`src/rtl/bin2bcd_seq.sv`:
```
// Sequential double-dabble binary-to-BCD converter with start/busy/done handshake.
// Optional BIN2BCD_AUTO_START_EN: re-convert automatically whenever bin_i changes.
module bin2bcd_seq #(
  parameter int unsigned BIN_WIDTH = 16,
  parameter int unsigned DIGITS    = 5
) (
  input  logic                  clk_i,
  input  logic                  reset_ni,
  input  logic [BIN_WIDTH-1:0]  bin_i,
  input  logic                  start_i,
  output logic                  busy_o,
  output logic                  done_o,
  output logic [4*DIGITS-1:0]   bcd_o,
  output logic                  overflow_o
);

  localparam int unsigned BcdW = 4 * DIGITS;
  localparam int unsigned CntW = $clog2(BIN_WIDTH + 1);

  function automatic longint unsigned max_dec(input int unsigned n);
    longint unsigned r;
    r = 64'd1;
    for (int unsigned i = 0; i < n; i++) r = r * 64'd10;
    return r - 64'd1;
  endfunction

  localparam longint unsigned MaxVal = max_dec(DIGITS);

  typedef enum logic [1:0] {StIdle, StShift, StDone} state_e;

  state_e               state_q, state_d;
  logic [BIN_WIDTH-1:0] shreg_q, shreg_d;
  logic [BcdW-1:0]      scratch_q, scratch_d;
  logic [CntW-1:0]      cnt_q, cnt_d;
  logic                 ovf_cap_q, ovf_cap_d;
  logic                 busy_q, busy_d;
  logic                 done_q, done_d;
  logic [BcdW-1:0]      bcd_q, bcd_d;
  logic                 ovf_q, ovf_d;

  logic                 start_fire;
  logic [BcdW-1:0]      adj;
  logic [BcdW-1:0]      scratch_nxt;

`ifdef BIN2BCD_AUTO_START_EN
  logic [BIN_WIDTH-1:0] last_bin_q, last_bin_d;
  logic                 last_valid_q, last_valid_d;
  logic                 unused_start_i;

  assign unused_start_i = start_i;
  assign start_fire     = !last_valid_q || (bin_i != last_bin_q);

  always_comb begin
    last_bin_d   = last_bin_q;
    last_valid_d = last_valid_q;
    if (state_q == StIdle && start_fire) begin
      last_bin_d   = bin_i;
      last_valid_d = 1'b1;
    end
  end

  always_ff @(posedge clk_i or negedge reset_ni) begin
    if (!reset_ni) begin
      last_bin_q   <= '0;
      last_valid_q <= 1'b0;
    end else begin
      last_bin_q   <= last_bin_d;
      last_valid_q <= last_valid_d;
    end
  end
`else
  assign start_fire = start_i;
`endif

  // Add-3 correction on every digit at once, ahead of the shift.
  always_comb begin
    adj = scratch_q;
    for (int unsigned i = 0; i < DIGITS; i++) begin
      if (scratch_q[4*i +: 4] >= 4'd5) adj[4*i +: 4] = scratch_q[4*i +: 4] + 4'd3;
    end
    scratch_nxt = {adj[BcdW-2:0], shreg_q[BIN_WIDTH-1]};
  end

  always_comb begin
    state_d   = state_q;
    shreg_d   = shreg_q;
    scratch_d = scratch_q;
    cnt_d     = cnt_q;
    ovf_cap_d = ovf_cap_q;
    busy_d    = busy_q;
    done_d    = 1'b0;
    bcd_d     = bcd_q;
    ovf_d     = ovf_q;
    unique case (state_q)
      StIdle: begin
        if (start_fire) begin
          state_d   = StShift;
          shreg_d   = bin_i;
          scratch_d = '0;
          cnt_d     = CntW'(BIN_WIDTH);
          ovf_cap_d = 64'(bin_i) > MaxVal;
          busy_d    = 1'b1;
        end
      end
      StShift: begin
        scratch_d = scratch_nxt;
        shreg_d   = {shreg_q[BIN_WIDTH-2:0], 1'b0};
        cnt_d     = cnt_q - CntW'(1);
        // Outputs are registered, so they load on the edge that enters DONE.
        if (cnt_q == CntW'(1)) begin
          state_d = StDone;
          done_d  = 1'b1;
          bcd_d   = ovf_cap_q ? {DIGITS{4'h9}} : scratch_nxt;
          ovf_d   = ovf_cap_q;
        end
      end
      StDone: begin
        state_d = StIdle;
        busy_d  = 1'b0;
      end
      default: state_d = StIdle;
    endcase
  end

  always_ff @(posedge clk_i or negedge reset_ni) begin
    if (!reset_ni) begin
      state_q   <= StIdle;
      shreg_q   <= '0;
      scratch_q <= '0;
      cnt_q     <= '0;
      ovf_cap_q <= 1'b0;
      busy_q    <= 1'b0;
      done_q    <= 1'b0;
      bcd_q     <= '0;
      ovf_q     <= 1'b0;
    end else begin
      state_q   <= state_d;
      shreg_q   <= shreg_d;
      scratch_q <= scratch_d;
      cnt_q     <= cnt_d;
      ovf_cap_q <= ovf_cap_d;
      busy_q    <= busy_d;
      done_q    <= done_d;
      bcd_q     <= bcd_d;
      ovf_q     <= ovf_d;
    end
  end

  assign busy_o     = busy_q;
  assign done_o     = done_q;
  assign bcd_o      = bcd_q;
  assign overflow_o = ovf_q;

endmodule

```
`config.mk`:
```
export PLATFORM = ihp-sg13g2
export DESIGN_NAME = bin2bcd_seq
export DESIGN_NICKNAME = d
export VERILOG_FILES = /design/src/rtl/bin2bcd_seq.sv
export SDC_FILE = /design/constraint.sdc
export NUM_CORES = 1
export LEC_CHECK = 0
export BUFFER_PORTS_ARGS = -buffer_cell sg13g2_buf_2
export CORE_UTILIZATION = 62
export CTS_CLUSTER_SIZE = 5
export DETAILED_ROUTE_END_ITERATION = 6
export PLACE_DENSITY = 0.93
export SYNTH_ARGS = -nofsm -noshare
export SYNTH_HDL_FRONTEND = slang
export SYNTH_SLANG_ARGS = --single-unit
```
`constraint.sdc`:
```
create_clock -name clk_i -period 1.9 [get_ports clk_i]
set_clock_uncertainty 0.15 [all_clocks]
set_input_delay 0 -clock clk_i [delete_from_list [all_inputs] [get_ports clk_i]]
set_output_delay 0 -clock clk_i [all_outputs]
set_load 0.02 [all_outputs]
```
======== After elaboration in Yosys (flattened, before gate mapping) ========
Cells that the tools add are included.
word-level totals
  register bits ........................... 65
  input bits .............................. 19
  output and inout bits ................... 23
  logic and storage cells ................. 48
cells by class
  add/sub/neg operators ................... 6
  order comparisons ....................... 5
  eq/ne operators ......................... 5
  muxes and demuxes ....................... 18
  reductions and logical operators ........ 7
operator list
  cell                 count
  $pmux 20 s2          1
  $pmux 16 s2          1
  $ge 4x3->1 const B   5
  $mux 20              1
  $add 4x2->4 const B  4
  $mux 16              1
  $mux 4               4
  $pmux 5 s2           1
  $reduce_and 2->1     4
  $eq 5x1->1 const B   1
  $mux 5               1
  $sub 5x1->5 const B  1
  $mux 2               2
  $ne 2x2->1 const B   2
  $pmux 2 s2           1
  $reduce_bool 2->1    2
  $add 3x2->3 const B  1
  $mux 1               3
  $mux 3               1
  $eq 2x1->1 const B   1
  $eq 2x2->1 const B   1
  $logic_not 2->1      1
  $pmux 1 s2           1

======== Longest topological paths before layout ========
Gate-level depths: netlist of the first run.
  depth after elaboration ................. 3
  mapped depth ............................ 7
  gate-level depth less buffers ........... 4

======== Worst setup path after synthesis of the first run ========
Ideal clock, no wire load.
  path type ............................... register -> register
  from .................................... register cnt_q[1]
  to ...................................... register bcd_q[16] (netlist: bcd_o[16])
  setup time .............................. 119 ps
  arrival ................................. 774 ps
  required time ........................... 1631 ps
  path slack .............................. 857 ps
  stages on the path, launching flop included .. 6
  buffers on the path ..................... 2
  period minus slack after synthesis ...... 1043 ps
  path through ............................ dfrbpq_1 nor4_2 nand3_1 buf_4 buf_8 mux2_1
on the way
  longest elaborated chain between the ends .. 2
RTL lines
  item                               RTL line  text
  start, declared                    34        logic [CntW-1:0] cnt_q, cnt_d;
  start signal, assigned             140       cnt_q <= cnt_d;
  $eq 5x1->1                         110       if (cnt_q == CntW'(1)) begin
  $reduce_and 2->1 (no source line)  n/a
  end signal, assigned               134       bcd_q <= '0;
  end signal, assigned               144       bcd_q <= bcd_d;
  end, declared                      38        logic [BcdW-1:0] bcd_q, bcd_d;
Every way passes these cells.
A chain may end at the register's enable or synchronous reset.

======== Final worst setup path of the first run ========
  from .................................... register state_q[0]
  to ...................................... register shreg_q[13]
on the way
  longest elaborated chain between the ends .. 3
  elaborated cells on any way between the ends .. 6
  those cells by class .................... eq/ne: 2; mux: 1; reduce/logical: 3
RTL lines
  item                                                              RTL line  text
  start, declared                                                   31        state_e state_q, state_d;
  start signal, assigned                                            127       state_q <= StIdle;
  start signal, assigned                                            137       state_q <= state_d;
  $eq 2x1->1 or $logic_not 2->1 (tied branches)                     94        unique case (state_q)
  $reduce_bool 2->1 (no source line) or $ne 2x2->1 (tied branches)  n/a
  $reduce_and 2->1 (no source line)                                 n/a
  end signal, assigned                                              138       shreg_q <= shreg_d;
  end, declared                                                     32        logic [BIN_WIDTH-1:0] shreg_q, shreg_d;
Several ways; a longest one is shown, not always the timed one.

==> metrics.yaml, run 1 <==
cts:
  path_clk_slew_ps: 40
  post-cts-setup-buffers: 0
  max-clock-path-buffers: 2
  cts_made_buffers: 17
  htreeDepth: 4
  clock_sinks: 65
  root_buffer: "buf_4"
  cts_tree: "built"
  insertion_delay_ps: 340
power:
  power_density_nw_per_um2: 818.6
  irDropWorstVdd_v: 0.008278
  switching_power_mw: 1.646
  intPower_mw: 4.015
  clkPwrFrac_pct: 19.0
  leakage_nw: 198.5
  p_comb_share_pct: 28.7
  switching_share_pct: 29.08
  power_mw: 5.662
  seqPwrFrac_pct: 52.3
logic_synthesis:
  synth_area_um2: 5737
  yosysTopAreaCell: "dfrbpq_1"
  netlist_instances: 316
  synth_ff_type: "dfrbpq_1"
  seq_area_frac_synth_pct: 55.51
  ys_top_cells_by_count: "dfrbpq_1, o21ai_1, mux2_1"
  synthDistinctLibCells: 27
  synth.top_cell.area_share_pct: 55.51
  synth_area_leaders: "dfrbpq_1, mux2_1, o21ai_1"
  yosysWarnings: 1
  synth_area_per_cell_um2: 18.16
  synthesis.nets: 335
  post-synth-top-count-cell: "dfrbpq_1"
  ys_seq_elements: 65
run:
  maxCapViolations: 0
status:
  status: "finished with violations"
  violations: "fanout limit"
final_layout:
  area_delta_synth_final_pct: 20.56
  drive_above_1_share_pct: 14.73
  final_area_um2: 6916
  layout.cells.non_filler: 421
  diodes: 0
  num-nets-final: 427
  n_fill_cell: 305
die:
  row_count: 25
  taps: 0
  start_util_pct: 63.56
  dieArea_um2: 17210
  die_y_um: 131.2
  pin_count: 42
  coreArea_um2: 9027
  die_x_um: 131.2
sta:
  finalHoldViolCount: 0
  fin_crit_sh_pct: 82.13
  tns_ps: 0
  setup_viol: 0
  relSlewSlack_pct: 84.41
  drv_fanout: 1
  max_freq_mhz: 640.8
  min_period_ps: 1561
  rsz0062_at_grt: "false"
  worst_pin_slew_ps: 391.0
  drv_slew: 0
  fin_ws_ps: 339.5
grt:
  antenna_found_initial: 0
  grt.overflow.total: 0
  first_global_vias: 2803
  grt_max_degree: 17
  grtUsageTotal_pct: 10.24
  grt_pass1_wl_um: 19410
routing:
  drt_iter0_drc: 431
  firstDrtPassIters: 5
  postRouteAntennaNets: 0
  post_drt_wl_per_cell_um: 28.95
  vias: 2876
  drc_errors: 0
  routed_wirelength_um: 12190
  vias_per_cell: 6.831
place:
  dp_hpwl_um: 7111
  place_ws_ps: 428.1
  dp.cells: 368
  placed_area_um2: 6100
  finalWeightedCongestion: 0.4790
  port_buffers: 40
worst_setup_path:
  worstPathMaxFanout: 8
  arrival_ps: 1630
  cp-end-kind: "flop"
  crit_required_ps: 1970
  crit_type: "flop to flop"
  start_kind: "flop"
hold_path:
  min_path_type: "input pin to asynchronous set/reset pin"
-- registers in the layout, summed over array words and instances, names as in the netlist --
| register | count |
|---|---|
| bcd_o | 20 |
| scratch_q | 20 |
| shreg_q | 16 |
| cnt_q | 5 |
| state_q | 2 |
| busy_o | 1 |
| done_o | 1 |
-- per-stage QoR --
stage	utilization, %	hold WS, ps
floorplan	-	-52.99
global placement	67.58	58.96
detailed placement	67.58	67.54
CTS	76.62	85.62
global route	76.62	84.05
finish	76.62	91.35
-- area by class of cell --
cell class / instances / area [um2] / share of cell area [%]
clock buffers: 17 / 391.9 / 5.666
clock inverters: 15 / 81.65 / 1.180
flip-flops and latches: 65 / 3184 / 46.04
repair buffers: 96 / 965.3 / 13.96
multi-input cells: 207 / 2177 / 31.48
inverters: 20 / 108.9 / 1.574
tie cells: 1 / 7.258 / 0.1049
-- worst max-delay path: stages (launching register included) --
cell and delay [ps]:
dfrbpq_1 220, nor2b_2 200, buf_1 240, buf_1 270
mux2_1 220, mux2_1 140
-- final timing paths --
| kind | start | endpoint | slack (ps) | cells after the start |
|---|---|---|---|---|
| max | state_q[0] | shreg_q[13] | 340 | 5 |
| min | reset_ni | bcd_o[17] | 90 | 2 |
| max reg2reg | state_q[0] | shreg_q[13] | 340 | 5 |
| min reg2reg | bcd_o[18] | bcd_o[18] | 130 | 2 |
| max in group asynchronous | reset_ni | shreg_q[3] | 920 | 4 |
| min in group clk_i | bcd_o[18] | bcd_o[18] | 130 | 2 |
-- routing by layer --
layer / vias to the layer above / routed length (um) / track usage (%)
Metal3: 207 / 4352 / 12.50
Metal4: 6 / 1278 / 1.152
Metal5: - / 10 / 0
Metal2: 1324 / 6549 / 29.81
Metal1: 1339 / - / -
-- cell families after synthesis --
kind of cell	share of synthesized area (%)
other	0.1265
flip-flops	55.51
AND/OR/NAND/NOR	11.96
XOR/XNOR	1.012
buffers and inverters	6.421
AO/OA/AOI/OAI	14.86
multiplexers	10.12
-- power by group through the flow --
| stage | Sequential (mW) | Combinational [mW] | Clock, mW |
|---|---|---|---|
| after floorplan | 2.96 | 1.05 | 0 |
| after global placement | 2.92 | 1.39 | 0 |
| after detailed placement | 2.95 | 1.46 | 0 |
| after CTS | 2.94 | 1.57 | 1.07 |
| after global routing | 3.01 | 1.78 | 1.14 |
| final | 2.96 | 1.62 | 1.08 |
-- repair_timing --
item                      in CTS  in global routing
hold endpoints to repair      33                  0
gates resized for setup        0                  0
hold buffers                  21                  0
-- cell usage in the layout, fill, tap and decap left out, types with 14 or more instances in the layout --
master          n
nand2_1        28
nor2_1         14
o21ai_1        59
buf_1          32
mux2_1         32
dlygate4sd3_1  21
a21oi_1        15
buf_2          43
dfrbpq_1       65
buf_8          16
inv_1          35
Note: power is estimated with default switching activity, not from simulation.
==> run 2: changes to the inputs <==
--- a/config.mk
+++ b/config.mk
@@ -6,10 +6,10 @@
 export NUM_CORES = 1
 export LEC_CHECK = 0
 export BUFFER_PORTS_ARGS = -buffer_cell sg13g2_buf_2
-export CORE_UTILIZATION = 62
+export CORE_UTILIZATION = 57
 export CTS_CLUSTER_SIZE = 5
 export DETAILED_ROUTE_END_ITERATION = 6
-export PLACE_DENSITY = 0.93
+export PLACE_DENSITY = 0.87
 export SYNTH_ARGS = -nofsm -noshare
 export SYNTH_HDL_FRONTEND = slang
 export SYNTH_SLANG_ARGS = --single-unit
==> constraint.sdc (replaced) <==
create_clock -name clk_i -period 1.6 [get_ports clk_i]
set_clock_uncertainty 0.15 [all_clocks]
set_input_delay 0 -clock clk_i [delete_from_list [all_inputs] [get_ports clk_i]]
set_output_delay 0 -clock clk_i [all_outputs]
set_load 0.02 [all_outputs]
==> metrics.yaml, run 2 (same netlist as run 1, synthesis figures left out) <==
power:
  irDropWorstVdd_v: 0.006822  # -18%
  power_mw: 6.587  # +16%
  power_density_nw_per_um2: 953.4  # +16%
  leakage_nw: 238.7  # +20%
worst_setup_path:
  slowest_delay_ps: 260  # about the same
  crit_family: "buffers and inverters"
  start_kind: "flop"
  worstPathMaxFanout: 8  # unchanged
  slowest_stage: "dfrbpq_1"
  cp-end-kind: "flop"
  crit_type: "flop to flop"
  arrival_ps: 1370  # -260 ps
  path_cells: "inv_1 > o21ai_1 > buf_1 > buf_1 > o21ai_1 > o21ai_1"
  path_buf_inv: 3  # +1
  critPathMostFrequentCell: "o21ai_1"
  crit_required_ps: 1650  # -320 ps
  reg2reg_slack_ps: 280  # -60 ps
grt:
  grt.overflow.total: 0  # unchanged
  antenna_found_initial: 0  # unchanged
  first_global_vias: 2584  # -7.8%
  grtUsageTotal_pct: 8.326  # -1.9 points
  grt_pass1_wl_um: 16730  # -14%
  grt_max_degree: 17  # unchanged
routing:
  drt_iter0_drc: 226  # -48%
  routed_wirelength_um: 10500  # -14%
  vias_per_cell: 6.318  # -7.5%
  postRouteAntennaNets: 0  # unchanged
  top_layer_used: "Metal4"
  drt-metal2-wl_um: 5953  # -9.1%
  drc_errors: 0  # unchanged
  vias: 2679  # -6.8%
  firstDrtPassIters: 4  # -1
  dr_wl_metal4_um: 735  # -42%
  post_drt_wl_per_cell_um: 24.76  # -14%
  wl_metal3_um: 3810  # -12%
die:
  taps: 0  # unchanged
  coreArea_um2: 9812  # +8.7%
  row_count: 26  # +4.0%
  start_util_pct: 58.47  # -5.1 points
  pin_count: 42  # unchanged
  die_y_um: 135.3  # +3.1%
  die_x_um: 135.3  # +3.1%
  dieArea_um2: 18310  # +6.4%
cts:
  root_buffer: "buf_4"
  insertion_delay_ps: 330  # about the same
  path_clk_slew_ps: 30  # about the same
  cts_resized: 0  # unchanged
  cts_tree: "built"
  htreeDepth: 4  # unchanged
  cts_made_buffers: 17  # unchanged
  clock_sinks: 65  # unchanged
  max-clock-path-buffers: 2  # unchanged
  post-cts-setup-buffers: 0  # unchanged
final_layout:
  most-common-layout-cells: "dfrbpq_1, o21ai_1, buf_2"
  area_delta_synth_final_pct: 20.43
  diodes: 0  # unchanged
  num-nets-final: 430  # +0.70%
  mostFrequentLayoutCell: "dfrbpq_1"
  drive_above_1_share_pct: 14.39  # -0.34 points
  final_util_pct: 70.41  # -6.2 points
sta:
  fin_crit_sh_pct: 82.33  # +0.20 points
  relSlewSlack_pct: 90.06  # +5.7 points
  fin_ws_ps: 282.7  # -56.78 ps
  worst_pin_slew_ps: 249.1  # -141.9 ps
  finalHoldViolCount: 0  # unchanged
  tns_ps: 0  # unchanged
  max_freq_mhz: 759.1  # +18%
  drv_slew: 0  # unchanged
  rsz0062_at_grt: "false"
  min_period_ps: 1317  # -243.2 ps
  hold_ws_ps: 90.15  # -1.206 ps
  drv_fanout: 1  # unchanged
  setup_viol: 0  # unchanged
place:
  port_buffers: 40  # unchanged
  finalWeightedCongestion: 0.4574  # -4.5%
  place_ws_ps: 338.8  # -89.31 ps
  dp_hpwl_um: 7374  # +3.7%
status:
  status: "finished with violations"
  violations: "fanout limit"
run:
  maxCapViolations: 0  # unchanged
hold_path:
  min_path_type: "input pin to asynchronous set/reset pin"
==> run 2: changes by cell type in the layout (fill, tap and decap cells not counted) <==
cell           change
buf_2              -1
dlygate4sd3_1      -3
buf_1              +7
==> run 2: cell type report <==
type,instances,area [um2]
flip-flops and latches,65,3184
repair buffers,99,958.0
multi-input cells,207,2177
clock buffers,17,391.9
tie cells,1,7.258
clock inverters,15,81.65
fillers,401,2903
inverters,20,108.9
==> run 2: what timing repair did <==
action,CTS,global route
hold buffers,18,0
endpoints found under the hold margin,32,0
setup endpoints to repair,0,0
==> run 2: worst paths after layout <==
kind                                  from       endpoint  cells after the start
worst max-delay path            state_q[1]  scratch_q[13]                      6
worst min-delay path              reset_ni  scratch_q[19]                      2
worst max register to register  state_q[1]  scratch_q[13]                      6
worst min register to register    bcd_o[5]       bcd_o[5]                      2
max in group asynchronous         reset_ni       cnt_q[2]                      4
min in group clk_i                 start_i         busy_o                      4
==> run 2: layer usage <==
metal	vias to the layer above	track usage, %
Metal5	-	0
Metal4	0	0.2586
Metal3	128	10.49
Metal2	1210	24.26
Metal1	1341	-
==> run 2: per-stage QoR <==
| step | instances | instance area (um2) |
|---|---|---|
| finish | 424 | 6909 |
| global route | 424 | 6909 |
| CTS | 424 | 6909 |
| detailed placement | 374 | 6142 |
| global placement | 374 | 6142 |
| floorplan | 316 | 5737 |
==> run 2: where the power goes <==
part           total [mW]  switching (mW)  internal (mW)
combinational        1.83            1.00          0.832
clock                1.24           0.464          0.780
sequential           3.51           0.365           3.14
total                6.59            1.83           4.76
